**src/rtl/icache_tag_pkg.sv**
```systemverilog
// Shared types and helpers for the icache tag RAM controller.
// Holds the controller state encoding, the default geometry of the tag RAM,
// the position of the valid bit and pack/unpack helpers for {valid, tag}
// words. The helpers work on a 32-bit scratch word and take the tag width as
// an argument, so a parameterised instance can reuse them without a
// package per geometry.
package icache_tag_pkg;

    // Default geometry: 64 sets, 6-bit tags, one valid bit on top.
    localparam int unsigned DEF_ADDR_WIDTH = 6;
    localparam int unsigned DEF_TAG_WIDTH  = 6;

    // The valid bit sits directly above the tag field.
    localparam int unsigned VALID_BIT      = DEF_TAG_WIDTH;
    localparam int unsigned DEF_DATA_WIDTH = VALID_BIT + 1;

    // Scratch widths used by the pack/unpack helpers.
    localparam int unsigned ENTRY_MAX_W = 32;
    localparam int unsigned TAG_MAX_W   = ENTRY_MAX_W - 1;

    // Controller states.
    typedef enum logic [1:0] {
        S_INIT  = 2'd0,
        S_FLUSH = 2'd1,
        S_IDLE  = 2'd2
    } state_e;

    // Build a {valid, tag} word; tag must already be zero-extended.
    function automatic logic [ENTRY_MAX_W-1:0] pack_entry(
        input logic                 valid,
        input logic [TAG_MAX_W-1:0] tag,
        input int unsigned          tag_w
    );
        logic [ENTRY_MAX_W-1:0] e;
        e           = ENTRY_MAX_W'(tag);
        e[5'(tag_w)] = valid;
        return e;
    endfunction

    // Extract the valid bit of a zero-extended tag RAM word.
    function automatic logic entry_valid(
        input logic [ENTRY_MAX_W-1:0] word,
        input int unsigned            tag_w
    );
        return word[5'(tag_w)];
    endfunction

    // Extract the tag field of a zero-extended tag RAM word.
    function automatic logic [TAG_MAX_W-1:0] entry_tag(
        input logic [ENTRY_MAX_W-1:0] word,
        input int unsigned            tag_w
    );
        logic [ENTRY_MAX_W-1:0] mask;
        mask = (ENTRY_MAX_W'(1) << tag_w) - ENTRY_MAX_W'(1);
        return TAG_MAX_W'(word & mask);
    endfunction

endpackage

```
**src/rtl/icache_tag_ctrl.sv**
```systemverilog
// Initiator-side controller for the L1.5 icache tag RAM.
// Arbitrates flush > refill > lookup onto a single-port tag RAM, returns a
// registered-latency hit/miss result per lookup and runs an invalidation
// sweep of every set after reset and on each flush request.
//
// Ports:
//   clk, rst            clock, asynchronous active-high reset
//   lookup_*            fetch-side lookup: req/index/tag in, gnt/rvalid/hit out
//   refill_*            refill tag write: req/index/tag in, gnt out
//   flush_req_i         level request to invalidate all sets (ignored while busy)
//   flush_done_o        one-cycle pulse in the first IDLE cycle after a sweep
//   busy_o              high across INIT, FLUSH and the sweep-done cycle
//   tag_req_o/write_o/addr_o/wdata_o, tag_rdata_i   tag RAM port
module icache_tag_ctrl
    import icache_tag_pkg::*;
#(
    parameter int unsigned ADDR_WIDTH = DEF_ADDR_WIDTH,
    parameter int unsigned TAG_WIDTH  = DEF_TAG_WIDTH,
    parameter int unsigned DATA_WIDTH = TAG_WIDTH + 1
) (
    input  logic                  clk,
    input  logic                  rst,

    input  logic                  lookup_req_i,
    input  logic [ADDR_WIDTH-1:0] lookup_index_i,
    input  logic [TAG_WIDTH-1:0]  lookup_tag_i,
    output logic                  lookup_gnt_o,
    output logic                  lookup_rvalid_o,
    output logic                  lookup_hit_o,

    input  logic                  refill_req_i,
    input  logic [ADDR_WIDTH-1:0] refill_index_i,
    input  logic [TAG_WIDTH-1:0]  refill_tag_i,
    output logic                  refill_gnt_o,

    input  logic                  flush_req_i,
    output logic                  flush_done_o,
    output logic                  busy_o,

    output logic                  tag_req_o,
    output logic                  tag_write_o,
    output logic [ADDR_WIDTH-1:0] tag_addr_o,
    output logic [DATA_WIDTH-1:0] tag_wdata_o,
    input  logic [DATA_WIDTH-1:0] tag_rdata_i
);

    localparam logic [ADDR_WIDTH-1:0] CNT_MAX = '1;

    state_e                  state_q, state_d;
    logic [ADDR_WIDTH-1:0]   cnt_q, cnt_d;
    logic                    busy_q, busy_d;
    logic                    flush_done_q, flush_done_d;
    logic                    rvalid_q, rvalid_d;
    logic [TAG_WIDTH-1:0]    ltag_q, ltag_d;

    // Next-state, arbitration and tag RAM drive.
    always_comb begin
        state_d      = state_q;
        cnt_d        = cnt_q;
        flush_done_d = 1'b0;
        lookup_gnt_o = 1'b0;
        refill_gnt_o = 1'b0;
        tag_req_o    = 1'b0;
        tag_write_o  = 1'b0;
        tag_addr_o   = '0;
        tag_wdata_o  = '0;

        case (state_q)
            S_INIT: begin
                // RAM contents are undefined; sweep before serving anyone.
                state_d = S_FLUSH;
                cnt_d   = '0;
            end

            S_FLUSH: begin
                tag_req_o   = 1'b1;
                tag_write_o = 1'b1;
                tag_addr_o  = cnt_q;
                cnt_d       = cnt_q + ADDR_WIDTH'(1);
                if (cnt_q == CNT_MAX) begin
                    state_d      = S_IDLE;
                    flush_done_d = 1'b1;
                end
            end

            S_IDLE: begin
                if (flush_req_i) begin
                    state_d = S_FLUSH;
                    cnt_d   = '0;
                end else if (refill_req_i && !rst) begin
                    refill_gnt_o = 1'b1;
                    tag_req_o    = 1'b1;
                    tag_write_o  = 1'b1;
                    tag_addr_o   = refill_index_i;
                    tag_wdata_o  = DATA_WIDTH'(pack_entry(1'b1, TAG_MAX_W'(refill_tag_i), TAG_WIDTH));
                end else if (lookup_req_i && !rst) begin
                    lookup_gnt_o = 1'b1;
                    tag_req_o    = 1'b1;
                    tag_addr_o   = lookup_index_i;
                end
            end

            default: begin
                state_d = S_INIT;
                cnt_d   = '0;
            end
        endcase

        // Busy stays up through the cycle that reports sweep completion.
        busy_d   = (state_d != S_IDLE) || (state_q != S_IDLE);
        rvalid_d = lookup_gnt_o;
        ltag_d   = lookup_gnt_o ? lookup_tag_i : ltag_q;
    end

    // State and output registers.
    always_ff @(posedge clk or posedge rst) begin
        if (rst) begin
            state_q      <= S_INIT;
            cnt_q        <= '0;
            busy_q       <= 1'b1;
            flush_done_q <= 1'b0;
            rvalid_q     <= 1'b0;
            ltag_q       <= '0;
        end else begin
            state_q      <= state_d;
            cnt_q        <= cnt_d;
            busy_q       <= busy_d;
            flush_done_q <= flush_done_d;
            rvalid_q     <= rvalid_d;
            ltag_q       <= ltag_d;
        end
    end

    // Hit compare against the RAM word returned in the rvalid cycle.
    always_comb begin
        logic [ENTRY_MAX_W-1:0] rd_word;
        rd_word      = ENTRY_MAX_W'(tag_rdata_i);
        lookup_hit_o = rvalid_q
                     & entry_valid(rd_word, TAG_WIDTH)
                     & (TAG_WIDTH'(entry_tag(rd_word, TAG_WIDTH)) == ltag_q);
    end

    assign lookup_rvalid_o = rvalid_q;
    assign flush_done_o    = flush_done_q;
    assign busy_o          = busy_q;

endmodule

```
**config.mk**
```make
export PLATFORM = ihp-sg13g2
export DESIGN_NAME = icache_tag_ctrl
export DESIGN_NICKNAME = d
export VERILOG_FILES = /design/src/rtl/icache_tag_pkg.sv /design/src/rtl/icache_tag_ctrl.sv
export SDC_FILE = /design/constraint.sdc
export NUM_CORES = 1
export LEC_CHECK = 0
export ABC_AREA = 0
export BUFFER_PORTS_ARGS = -buffer_cell sg13g2_buf_2
export CORE_UTILIZATION = 45
export DETAILED_ROUTE_END_ITERATION = 16
export PLACE_DENSITY = 0.83
export SYNTH_ARGS = -nofsm -noshare
export SYNTH_HDL_FRONTEND = slang
export SYNTH_SLANG_ARGS = --single-unit
```
**constraint.sdc**
```tcl
create_clock -name clk -period 1.5 [get_ports clk]
set_clock_uncertainty 0.15 [all_clocks]
set_input_delay 0.075 -clock clk [delete_from_list [all_inputs] [get_ports clk]]
set_output_delay 0.075 -clock clk [all_outputs]
set_load 0.05 [all_outputs]
```
==> metrics list, run 1 <==
- The run finished with clean final reports.
- Die Outline Area: around 10000 um2
* Maximum vdd drop: 4590 uV
* Slew at the pin closest to its max-slew limit: roughly 0.27 ns
* Setup TNS after final layout: 0 ns
- For this run, the number of Yosys warnings is 1.
* Post-detailed-routing wire length: 4910 um
- Post-CTS timing repair inserted 0 buffers for setup.
- Area share of the largest cell type after synthesis: 0.4113
- Post-synthesis compound-gate area fraction: 0.06715
- Summed over all nets, the half-perimeter wirelength after detailed placement is ~4000 um.
- Of the synthesized area, sequential elements account for 0.4113.
- Post-detailed-route count of antenna-violating nets: 0
* Number of max-slew violations in the final report: 0
* Achievable clock frequency: ~0.73 GHz
- The number of antenna diodes in the final layout is 0.
- The average instance in the mapped netlist occupies ~15 um2.
- Entering global routing, the biggest net connects 9 pins.
* CTS HTree Levels: 2
* Commonest cells in the netlist: 17 x dfrbpq_1, 14 x nand2_1, 11 x and2_1, 11 x nor4_1, 8 x inv_1
- Among all cell types in the netlist, the one instantiated most often is dfrbpq_1.
- Simple-Gate Fraction of Synth Area: 0.3351
- Total of flip-flops plus latches after synthesis: 17
- The core region is around 4300 um2.
* Share of the clock period used by the worst path after layout: 0.9131
* Num tapcells: 0
* Overflow left after global routing: 0
- Num rows: 17
- Area post-placement: 2515 um2
- Of the cells placed in the final design, the portion with a size suffix greater than 1 is 0.3350.
- The portion of synthesized area spent on multiplexers is 0.05377.
- Wire length per cell: about 24 um
* Width of the die: slightly above 100 um
* Grt Metal3 use: 0.1175
- Final GP Congestion: ~0.64
- Hold Vio Cnt, Final: 0
- Clock latency of the later-clocked register in the worst-skew pair: about 0.18 ns
- Arrival @ worst endpoint: ~1.1 ns
* First-pass detailed-route iteration total: 4
- Worst R2R Start: state_q[1]$_DFF_PP0_
- Main combinational cell family by area after synthesis: simple AND/OR/NAND/NOR gates
- Worst hold slack across all endpoints: around 0.074 ns
- Global-route usage over all layers: 0.07031
- Final cell utilization of the core: 0.6267
- Number of library cell types mapped by synthesis: 27
- Synthesized-area fraction occupied by xor and xnor cells: 0.05018
- For this run, the leading register cell type out of synthesis is dfrbpq_1.
- Vias in the first global route: approximately 1300
- Worst reg-to-reg path cell count: 4
- The tightest min-delay check is of the input pin to asynchronous set/reset pin type.
- DRC marker count from the first detailed-route iteration: 78
- Count of placed standard cells in the final layout, fillers left out: a little over 200
* Setup slack of the most critical reg-to-reg path: about 0.37 ns
* Leading cell types by total area after synthesis: dfrbpq_1 41%, nor4_1 5.9%, mux2_1 5.4%
- The die is 102.1 um tall.
* Design Area, Final: approximately 2700 um2
* Most used routing layer: Metal2
* CTS sink count: 17
- The critical path in this run is classified as flip-flop to output pin.
* Pwr per Cell Area: 564.0 nW/um2
* Setup violations, final: 0
- # nets final: around 240
- Total number of vias: approximately 1200
- Global-route wire length before repair: around 8100 um
- In the global route stage, Metal4 resource usage came out at 0.
- Final critical delay including setup and external delays: between 1 and 1.5 ns
* Max_slew headroom: 0.8939
* Pins over their fanout limit: 0
- The tree is rooted in a buf_2.
- The number of clock buffers added by TritonCTS is 5.
- For the worst setup path, the data required time is ~1.3 ns.
- Clock slew at reported path FFs: approximately 0.050 ns
* Number of I/O port buffers: 56
- Setup repair after global routing missed its margin: false
- The tool flagged a number of max-cap violations equal to 0.
* Area delta synth->final: 32.71%
- Placed cell count: approximately 190
- TritonCTS clock tree: done
- The mapped netlist covers between 2000 and 2500 um2.
- Dividing the detail-routed via count by the number of cells gives between 5 and 6.
- Type of element capturing the critical path: output pin
* Yosys top cell by area: dfrbpq_1
* Initial antenna violation count: 0
- In this run the critical register-to-register path is captured at ltag_q[3]$_DFFE_PP0P_.
- The analysis attributes to cell leakage a power of 118.5 nW.
- During I/O placement, the number of pins put on the boundary was 57.
* Post-route DRC: 0
- Number of nets produced by synthesis: 170
- The clock passes through at most 2 buffers.
- Fraction of Metal2 tracks used by global routing: 0.1707
- Starting Density: 0.4723
- Number of instances in the synthesized netlist: 134
- Type of element launching the critical path: flip-flop
- Largest fanout on the critical path: 8
kinds of logic after synthesis:
kind of cell / after synthesis
compound gates: 14
xor+xnor: 7
buf+inv: 19
flops: 17
mux: 6
simple gates: 71
cell usage in the layout, fill, tap and decap left out:
master / instances
inv_1: 11
nand4_1: 5
dfrbpq_1: 16
nor2_1: 5
and2_1: 11
dfrbpq_2: 1
a22oi_1: 3
a21oi_1: 4
or2_1: 2
nor4_1: 11
mux2_1: 6
a21o_1: 1
and4_1: 2
nand3b_1: 2
buf_2: 65
buf_1: 8
xnor2_1: 4
inv_8: 1
nand2_1: 13
nand2b_1: 5
dlygate4sd3_1: 6
nand3_1: 7
nand2_2: 1
nor2b_1: 1
or3_1: 5
nor2b_2: 1
o21ai_1: 6
xor2_1: 3
report_power, final:
| group | internal, W | total (W) | switching, W |
|---|---|---|---|
| logic | 0.000209 | 0.000555 | 0.000346 |
| registers | 0.000731 | 0.000791 | 0.0000599 |
| clock network | 0.0000721 | 0.000170 | 0.0000976 |
layer usage:
layer | vias up | routed length (um) | share of wire
Metal1 | 617 | - | -
Metal2 | 536 | 2214 | 0.45
Metal3 | 41 | 2527 | 0.51
Metal4 | 0 | 168 | 0.034
Metal5 | - | 0 | 0
flip-flops by register name, indices dropped and copies added (netlist names):
signal           flops
busy_o               1
flush_done_o         1
state_q              2
ltag_q               6
lookup_rvalid_o      1
cnt_q                6
stage by stage:
step	power [W]	setup slack, ns
3_5_place_dp	0.001338	0.2530
4_1_cts	0.001518	0.03595
3_3_place_gp	0.001318	0.2963
6_report	0.001516	0.1303
2_1_floorplan	0.001169	0.1423
5_1_grt	0.001597	0.03992
layout make-up:
type | count | area (um2)
fill | 221 | 1600
multi-input combinational | 98 | 1029
sequential | 17 | 834.6
timing repair buffer | 74 | 700.4
inverter | 9 | 61.69
clock buffer | 5 | 45.36
clock inverter | 3 | 16.33
critical path, stage by stage (launching register included):
cell and delay (ns):
dfrbpq_2 0.23, nor2b_2 0.14, buf_1 0.19, nand2_2 0.13, o21ai_1 0.11, buf_2 0.17
repair_timing:
action,CTS,global route
gates resized for setup,0,6
setup endpoints to repair,0,11
endpoints found under the hold margin,6,0
hold buffers,6,0
worst max path at each step:
stage	from	endpoint	slack (ns)
2_1_floorplan	rst	tag_wdata_o[0]	0.14
3_3_place_gp	state_q[1]$_DFF_PP0_	tag_req_o	0.30
3_5_place_dp	state_q[1]$_DFF_PP0_	tag_req_o	0.25
4_1_cts	state_q[1]$_DFF_PP0_	tag_req_o	0.04
5_1_grt	state_q[1]$_DFF_PP0_	tag_addr_o[2]	0.04
6_report	state_q[1]$_DFF_PP0_	tag_req_o	0.13
(Power assumes the default switching activity.)
==> run 2: changes to the inputs <==
- CAP_MARGIN: default -> 25
- CORE_UTILIZATION: 45 -> 48
- PLACE_DENSITY: 0.83 -> 0.87
==> metrics list, run 2 (synthesis results as in run 1) <==
- The flow ran to the end, and the final reports show no timing, DRC or antenna violations.
- Clock slew at reported path FFs: 0.06 ns
- Buffers placed on the I/O ports in this run total 56.
- The die is 99.95 um wide.
- Final critical delay including setup and external delays: around 1.4 ns
- Type of element capturing the critical path: output pin
* Setup Crit Path Kind: flip-flop to output pin
* # nets final: roughly 240
- Max_slew headroom: 0.8927
* Internal power summed over all cells: between 0.001 and 0.0015 W
* Number of max-slew violations in the final report: 0
- Post-detailed-routing wire length: between 5000 and 6000 um
* Switching fraction of total power: 0.3404
* Setup crit start: state_q[1]$_DFF_PP0_
* DRC marker count from the first detailed-route iteration: 107
* Worst hold slack across all endpoints: between 0.06 and 0.07 ns
- Total leakage power: 92.87 nW
- Buffer levels on the longest clock path: 2
- The tree is rooted in a buf_2.
* Global-route wire length before repair: ~8000 um
- For this run, the share of the core covered by cells in the final layout is 0.6987.
- Register share of total power: 0.519
- Summing all flip-flop and latch instances after layout gives 836.4 um2.
- Destination of the critical timing path: tag_wdata_o[1]
- Type of element launching the critical path: flip-flop
* Die Y: 99.95 um
- Post-detailed-route count of antenna-violating nets: 0
- TritonCTS clock tree: done
- For this run, the total global-route usage over all layers was measured as 0.07447.
- Setup slack of the most critical reg-to-reg path: approximately 0.33 ns
- Worst reg-to-reg path cell count: 5
- At the worst endpoint, the required time is 1.27 ns.
- Vias in the first global route: between 1000 and 1500
* Core region area: a little under 4000 um2
- Entering global routing, the biggest net connects 9 pins.
- At the end of routability-driven placement, the weighted congestion stood at about 0.55.
- Worst Hold Class: input pin to asynchronous set/reset pin
* Arrival @ worst endpoint: 1.20 ns
- Proportion of power drawn by combinational gates: 0.368
- Overflow left after global routing: 0
- CTS sink count: 17
- Of the total power, the clock network draws 0.113.
* Setup violations, final: 0
- Largest registers ranked by flip-flop count: cnt_q x6, ltag_q x6, state_q x2
- Dividing total power by cell area gives a power density of between 500 and 600 nW/um2.
- Worst R2R Start: state_q[1]$_DFF_PP0_
- Setup slack closes at 0.07375 ns.
* Area delta synth->final: 34.23%
- Layout fillers: 186
- Hold Vio Cnt, Final: 0
- Total CTS buffers: 5
- The clock reaches the later pin of the worst-skew pair after 0.18 ns.
- Share of the clock period used by the worst path after layout: 0.9508
- Num tapcells: 0
* Num rows: 16
- The initial utilization of the core area, before any placement, comes to 0.5205.
* First-pass detailed-route iteration total: 4
- Dividing the detail-routed via count by the number of cells gives 5.933.
- Number of diodes: 0
- Placed wire-length estimate after detailed placement: 4262 um
- Die Outline Area: between 9000 and 10000 um2
- Initial antenna violation count: 0
* Wire length per cell: around 26 um
- Post-route DRC: 0
* FF-to-FF End: ltag_q[4]$_DFFE_PP0P_
- CTS HTree Levels: 2
- Worst setup slack after placement: between 0.2 and 0.25 ns
- Leading cell types in the layout, fill and taps excluded: 64 x buf_2, 15 x dfrbpq_1, 14 x nand2_1
- Leading cell type in the layout, fill and taps excluded: buf_2
- During I/O placement, the number of pins put on the boundary was 57.
- Total number of vias: between 1000 and 1500
- Pins over their fanout limit: 0
* Net switching power: approximately 0.00052 W
- Largest fanout on the critical path: 6
- Fraction of layout instances using a drive strength above 1: 0.3349
* Maximum vdd drop: 4712 uV
* Multi-input gate area: roughly 1000 um2
- For the pin with the worst max-slew slack, the measured transition is 0.2691 ns.
* Achievable clock frequency: between 0.7 and 0.8 GHz
* Count of maximum capacitance violations: 0
[run 2: worst max-delay path, cell delays in order (launching register included)]
cell and delay (ns):
dfrbpq_2 0.22, nor2b_2 0.16, and4_2 0.24, buf_1 0.13, and2_1 0.11, buf_2 0.14
[run 2: through the flow]
stage          area, um2  std cells  setup TNS [ns]  total power [W]
2_1_floorplan       2025        134               0         0.001169
3_3_place_gp        2515        192               0         0.001320
3_5_place_dp        2515        192               0         0.001344
4_1_cts             2674        206               0         0.001522
5_1_grt             2718        209        -0.01896         0.001606
6_report            2718        209               0         0.001536
[run 2: worst min path at each step]
stage / startpoint / end
2_1_floorplan: lookup_tag_i[0] / ltag_q[0]$_DFFE_PP0P_
3_3_place_gp: lookup_tag_i[1] / ltag_q[1]$_DFFE_PP0P_
3_5_place_dp: lookup_tag_i[1] / ltag_q[1]$_DFFE_PP0P_
4_1_cts: flush_req_i / cnt_q[5]$_DFFE_PP0P_
5_1_grt: rst / cnt_q[2]$_DFFE_PP0P_
6_report: rst / cnt_q[2]$_DFFE_PP0P_
[run 2: per-layer routing]
metal / up-vias / wire length [um] / global-route usage
Metal3: 21 / 2340 / 0.1124
Metal1: 622 / - / -
Metal4: 0 / 76 / 0
Metal5: - / 0 / 0
Metal2: 597 / 2946 / 0.1956
[run 2: power groups by stage]
stage,registers [W],clock network [W],logic (W)
global route,0.000807,0.000193,0.000606
CTS,0.000793,0.000175,0.000554
detailed placement,0.000802,0,0.000542
finish,0.000798,0.000174,0.000565
floorplan,0.000781,0,0.000388
global placement,0.000796,0,0.000524
[run 2: repair_timing]
item,4_1_cts,5_1_grt
setup buffers,0,3
gates resized for setup,0,7
hold buffers,6,0
endpoints found under the setup margin,0,10
endpoints found under the hold margin,6,0
[run 2: layout make-up]
class / count / share of cell area
timing repair buffer: 77 / 0.2650
multi-input combinational: 98 / 0.3818
sequential: 17 / 0.3077
clock inverter: 3 / 0.006008
clock buffer: 5 / 0.01669
inverter: 9 / 0.02270
==> run 3: changes to the inputs <==
- CELL_PAD_IN_SITES_DETAIL_PLACEMENT: default -> 0
- CELL_PAD_IN_SITES_GLOBAL_PLACEMENT: default -> 1
- CORE_ASPECT_RATIO: default -> 0.8
- CORE_UTILIZATION: 48 -> 36
- PLACE_DENSITY: 0.87 -> 0.88
==> metrics list, run 3 (synthesis results as in run 1) <==
- After layout, the minimum clock period comes to 1.421 ns.
- Root buffer cell: buf_4
- At the placement stage, the worst setup path has a slack of roughly 0.24 ns.
- The core region is between 5000 and 6000 um2.
* Starting Density: 0.3773
- The clock tree synthesis step divided the H-tree into 2 levels.
- In this run the static leakage power is 180.5 nW.
* Worst Hold Class: input pin to flip-flop
- Type of element capturing the critical path: output pin
- After clock tree synthesis, the clock-pin slew on the worst setup and hold paths is around 0.04 ns.
* Largest registers ranked by flip-flop count: cnt_q x6, ltag_q x6, state_q x2
- Pins over their fanout limit: 0
- In this run the core area contains 17 standard-cell rows.
- The library cell used most frequently in the layout, excluding fill and tap cells, is buf_2.
* Hold Vio Cnt, Final: 0
- Num tapcells: 0
- Slew at the pin closest to its max-slew limit: 0.2229 ns
- Setup TNS after final layout: 0 ns
* Type of element launching the critical path: flip-flop
- Pin count of the biggest net entering global routing: 9
* Register share of total power: 0.501
- Layout fillers: approximately 320
* Slack of the critical path: 0.07875 ns
- The first global-routing pass estimated 8244 um of wire.
- In the final layout, the share of cells above drive strength 1 is 0.3033.
- The die is about 120 um wide.
* Number of max-slew violations in the final report: 0
* Total number of vias: 1250
- Summed over all nets, the half-perimeter wirelength after detailed placement is between 3000 and 4000 um.
- After detailed routing, the average wire length per cell comes to ~25 um.
* Post-detailed-route count of antenna-violating nets: 0
- The final layout contains routed wiring with a total length of between 5000 and 6000 um.
* Share of the clock period used by the worst path after layout: 0.9475
- VDD sags by at most roughly 9500 uV.
- In this run the tightest slew margin relative to its limit is 0.9111.
* Final GP Congestion: around 0.45
- After the first detailed-routing iteration, the DRC count stood at 145.
- Vias per Instance: slightly below 6
- Global-route usage over all layers: 0.05987
- In this run the tool buffered the top-level ports with 56 buffer cells.
* Leading cell types in the layout, fill and taps excluded: 57 x buf_2, 17 x dfrbpq_1, 16 x buf_1
- Die Outline Area: approximately 12000 um2
- The tool flagged a number of max-cap violations equal to 0.
- Timing would allow up to 0.7036 GHz.
- Post-route DRC: 0
* Arrival @ worst endpoint: about 1.2 ns
- Setup violations remaining at the end of the flow were counted as 0.
* First-pass detailed-route iteration total: 4
* Worst hold slack across all endpoints: 0.09019 ns
- Counting every sink on the clock net gives 17.
* Die Y: 102.1 um
* Setup Crit Path Kind: flip-flop to output pin
- Relative to the synthesized area, the layout overhead comes to 35.30%.
- Of the total power, the clock network draws 0.150.
- Vias in the first global route: around 1200
- Of the total power, the share spent switching nets is 0.3230.
- Run status: complete, no violations
* Initial antenna violation count: 0
* Number of diodes: 0
* TritonCTS clock tree: done
- STA puts the critical path data required time at 1.27 ns.
- Internal power summed over all cells: 0.001071 W
- Total CTS buffers: 5
- In this run the power density over the cells is 577.5 nW/um2.
- Net switching power: a little over 0.0005 W
* Overall power consumption: 0.001582 W
- The worst register-to-register path has a setup slack of roughly 0.34 ns.
* Buffer levels on the longest clock path: 2
- Clock latency of the later-clocked register in the worst-skew pair: ~0.18 ns
- IO Pins: 57
- At the end of the flow, the number of nets in the layout was around 250.
- Summed over all layers, the global routing overflow is 0.
- Of all nets on the critical path, the largest fanout is 8.
- Of the total power, combinational logic draws 0.350.
- Setup repair after global routing left no endpoint under its margin.
## run 3: cell count changes in the layout (fill, tap and decap cells not counted)
| cell | change |
|---|---|
| and4_1 | +1 |
| and4_2 | -1 |
| buf_1 | +4 |
| buf_2 | -7 |
| buf_4 | +5 |
| dfrbpq_1 | +2 |
| dfrbpq_2 | -2 |
| nor4_1 | +1 |
| nor4_2 | -1 |
## run 3: timing repair
| action | 4_1_cts | 5_1_grt |
|---|---|---|
| hold buffers | 6 | 0 |
| resized for setup | 0 | 1 |
| setup buffers | 0 | 4 |
| hold endpoints to repair | 6 | 0 |
| endpoints found under the setup margin | 0 | 13 |
## run 3: metal layers
metal,wire length [um],up-vias,global-route usage,part of all wire
Metal1,-,627,-,-
Metal2,3330,578,0.1790,0.64
Metal3,1717,45,0.07319,0.33
Metal4,152,0,0,0.029
Metal5,0,-,0,0
## run 3: final timing paths
path | from | to | cells past startpoint
max reg2reg | state_q[1]$_DFF_PP0_ | ltag_q[1]$_DFFE_PP0P_ | 4
min in group asynchronous | rst | state_q[1]$_DFF_PP0_ | 4
max in group asynchronous | rst | cnt_q[3]$_DFFE_PP0P_ | 5
min reg2reg | ltag_q[5]$_DFFE_PP0P_ | ltag_q[5]$_DFFE_PP0P_ | 1
max | state_q[1]$_DFF_PP0_ | tag_wdata_o[0] | 5
min | flush_req_i | cnt_q[5]$_DFFE_PP0P_ | 5
## run 3: power groups by stage
stage / sequential [W] / combinational (W) / clock (W)
5_1_grt: 0.000802 / 0.000603 / 0.000266
3_3_place_gp: 0.000794 / 0.000536 / 0
2_1_floorplan: 0.000781 / 0.000388 / 0
6_report: 0.000792 / 0.000553 / 0.000237
3_5_place_dp: 0.000798 / 0.000542 / 0
4_1_cts: 0.000792 / 0.000553 / 0.000244
## run 3: final cells by class
cell class                      count  area, um2  share of cell area
Sequential cell                    17      832.8              0.3040
Multi-Input combinational cell     98       1025              0.3742
Timing Repair Buffer               79      731.2              0.2669
Inverter                            9      61.69             0.02252
Clock buffer                        5      72.58             0.02649
Clock inverter                      3      16.33            0.005960
## run 3: critical path, stage by stage, from the launching register on
cell and delay (ns):
dfrbpq_1 0.23, nor2b_2 0.19, and4_1 0.19, buf_1 0.14, and2_1 0.12, buf_2 0.14
## run 3: stage by stage
step / area [um2] / util / instances
after detailed placement: 2522 / 0.4699 / 193
after global routing: 2740 / 0.5105 / 211
after floorplan: 2025 / - / 134
final: 2740 / 0.5105 / 211
after global placement: 2522 / 0.4699 / 193
after CTS: 2709 / 0.5047 / 207
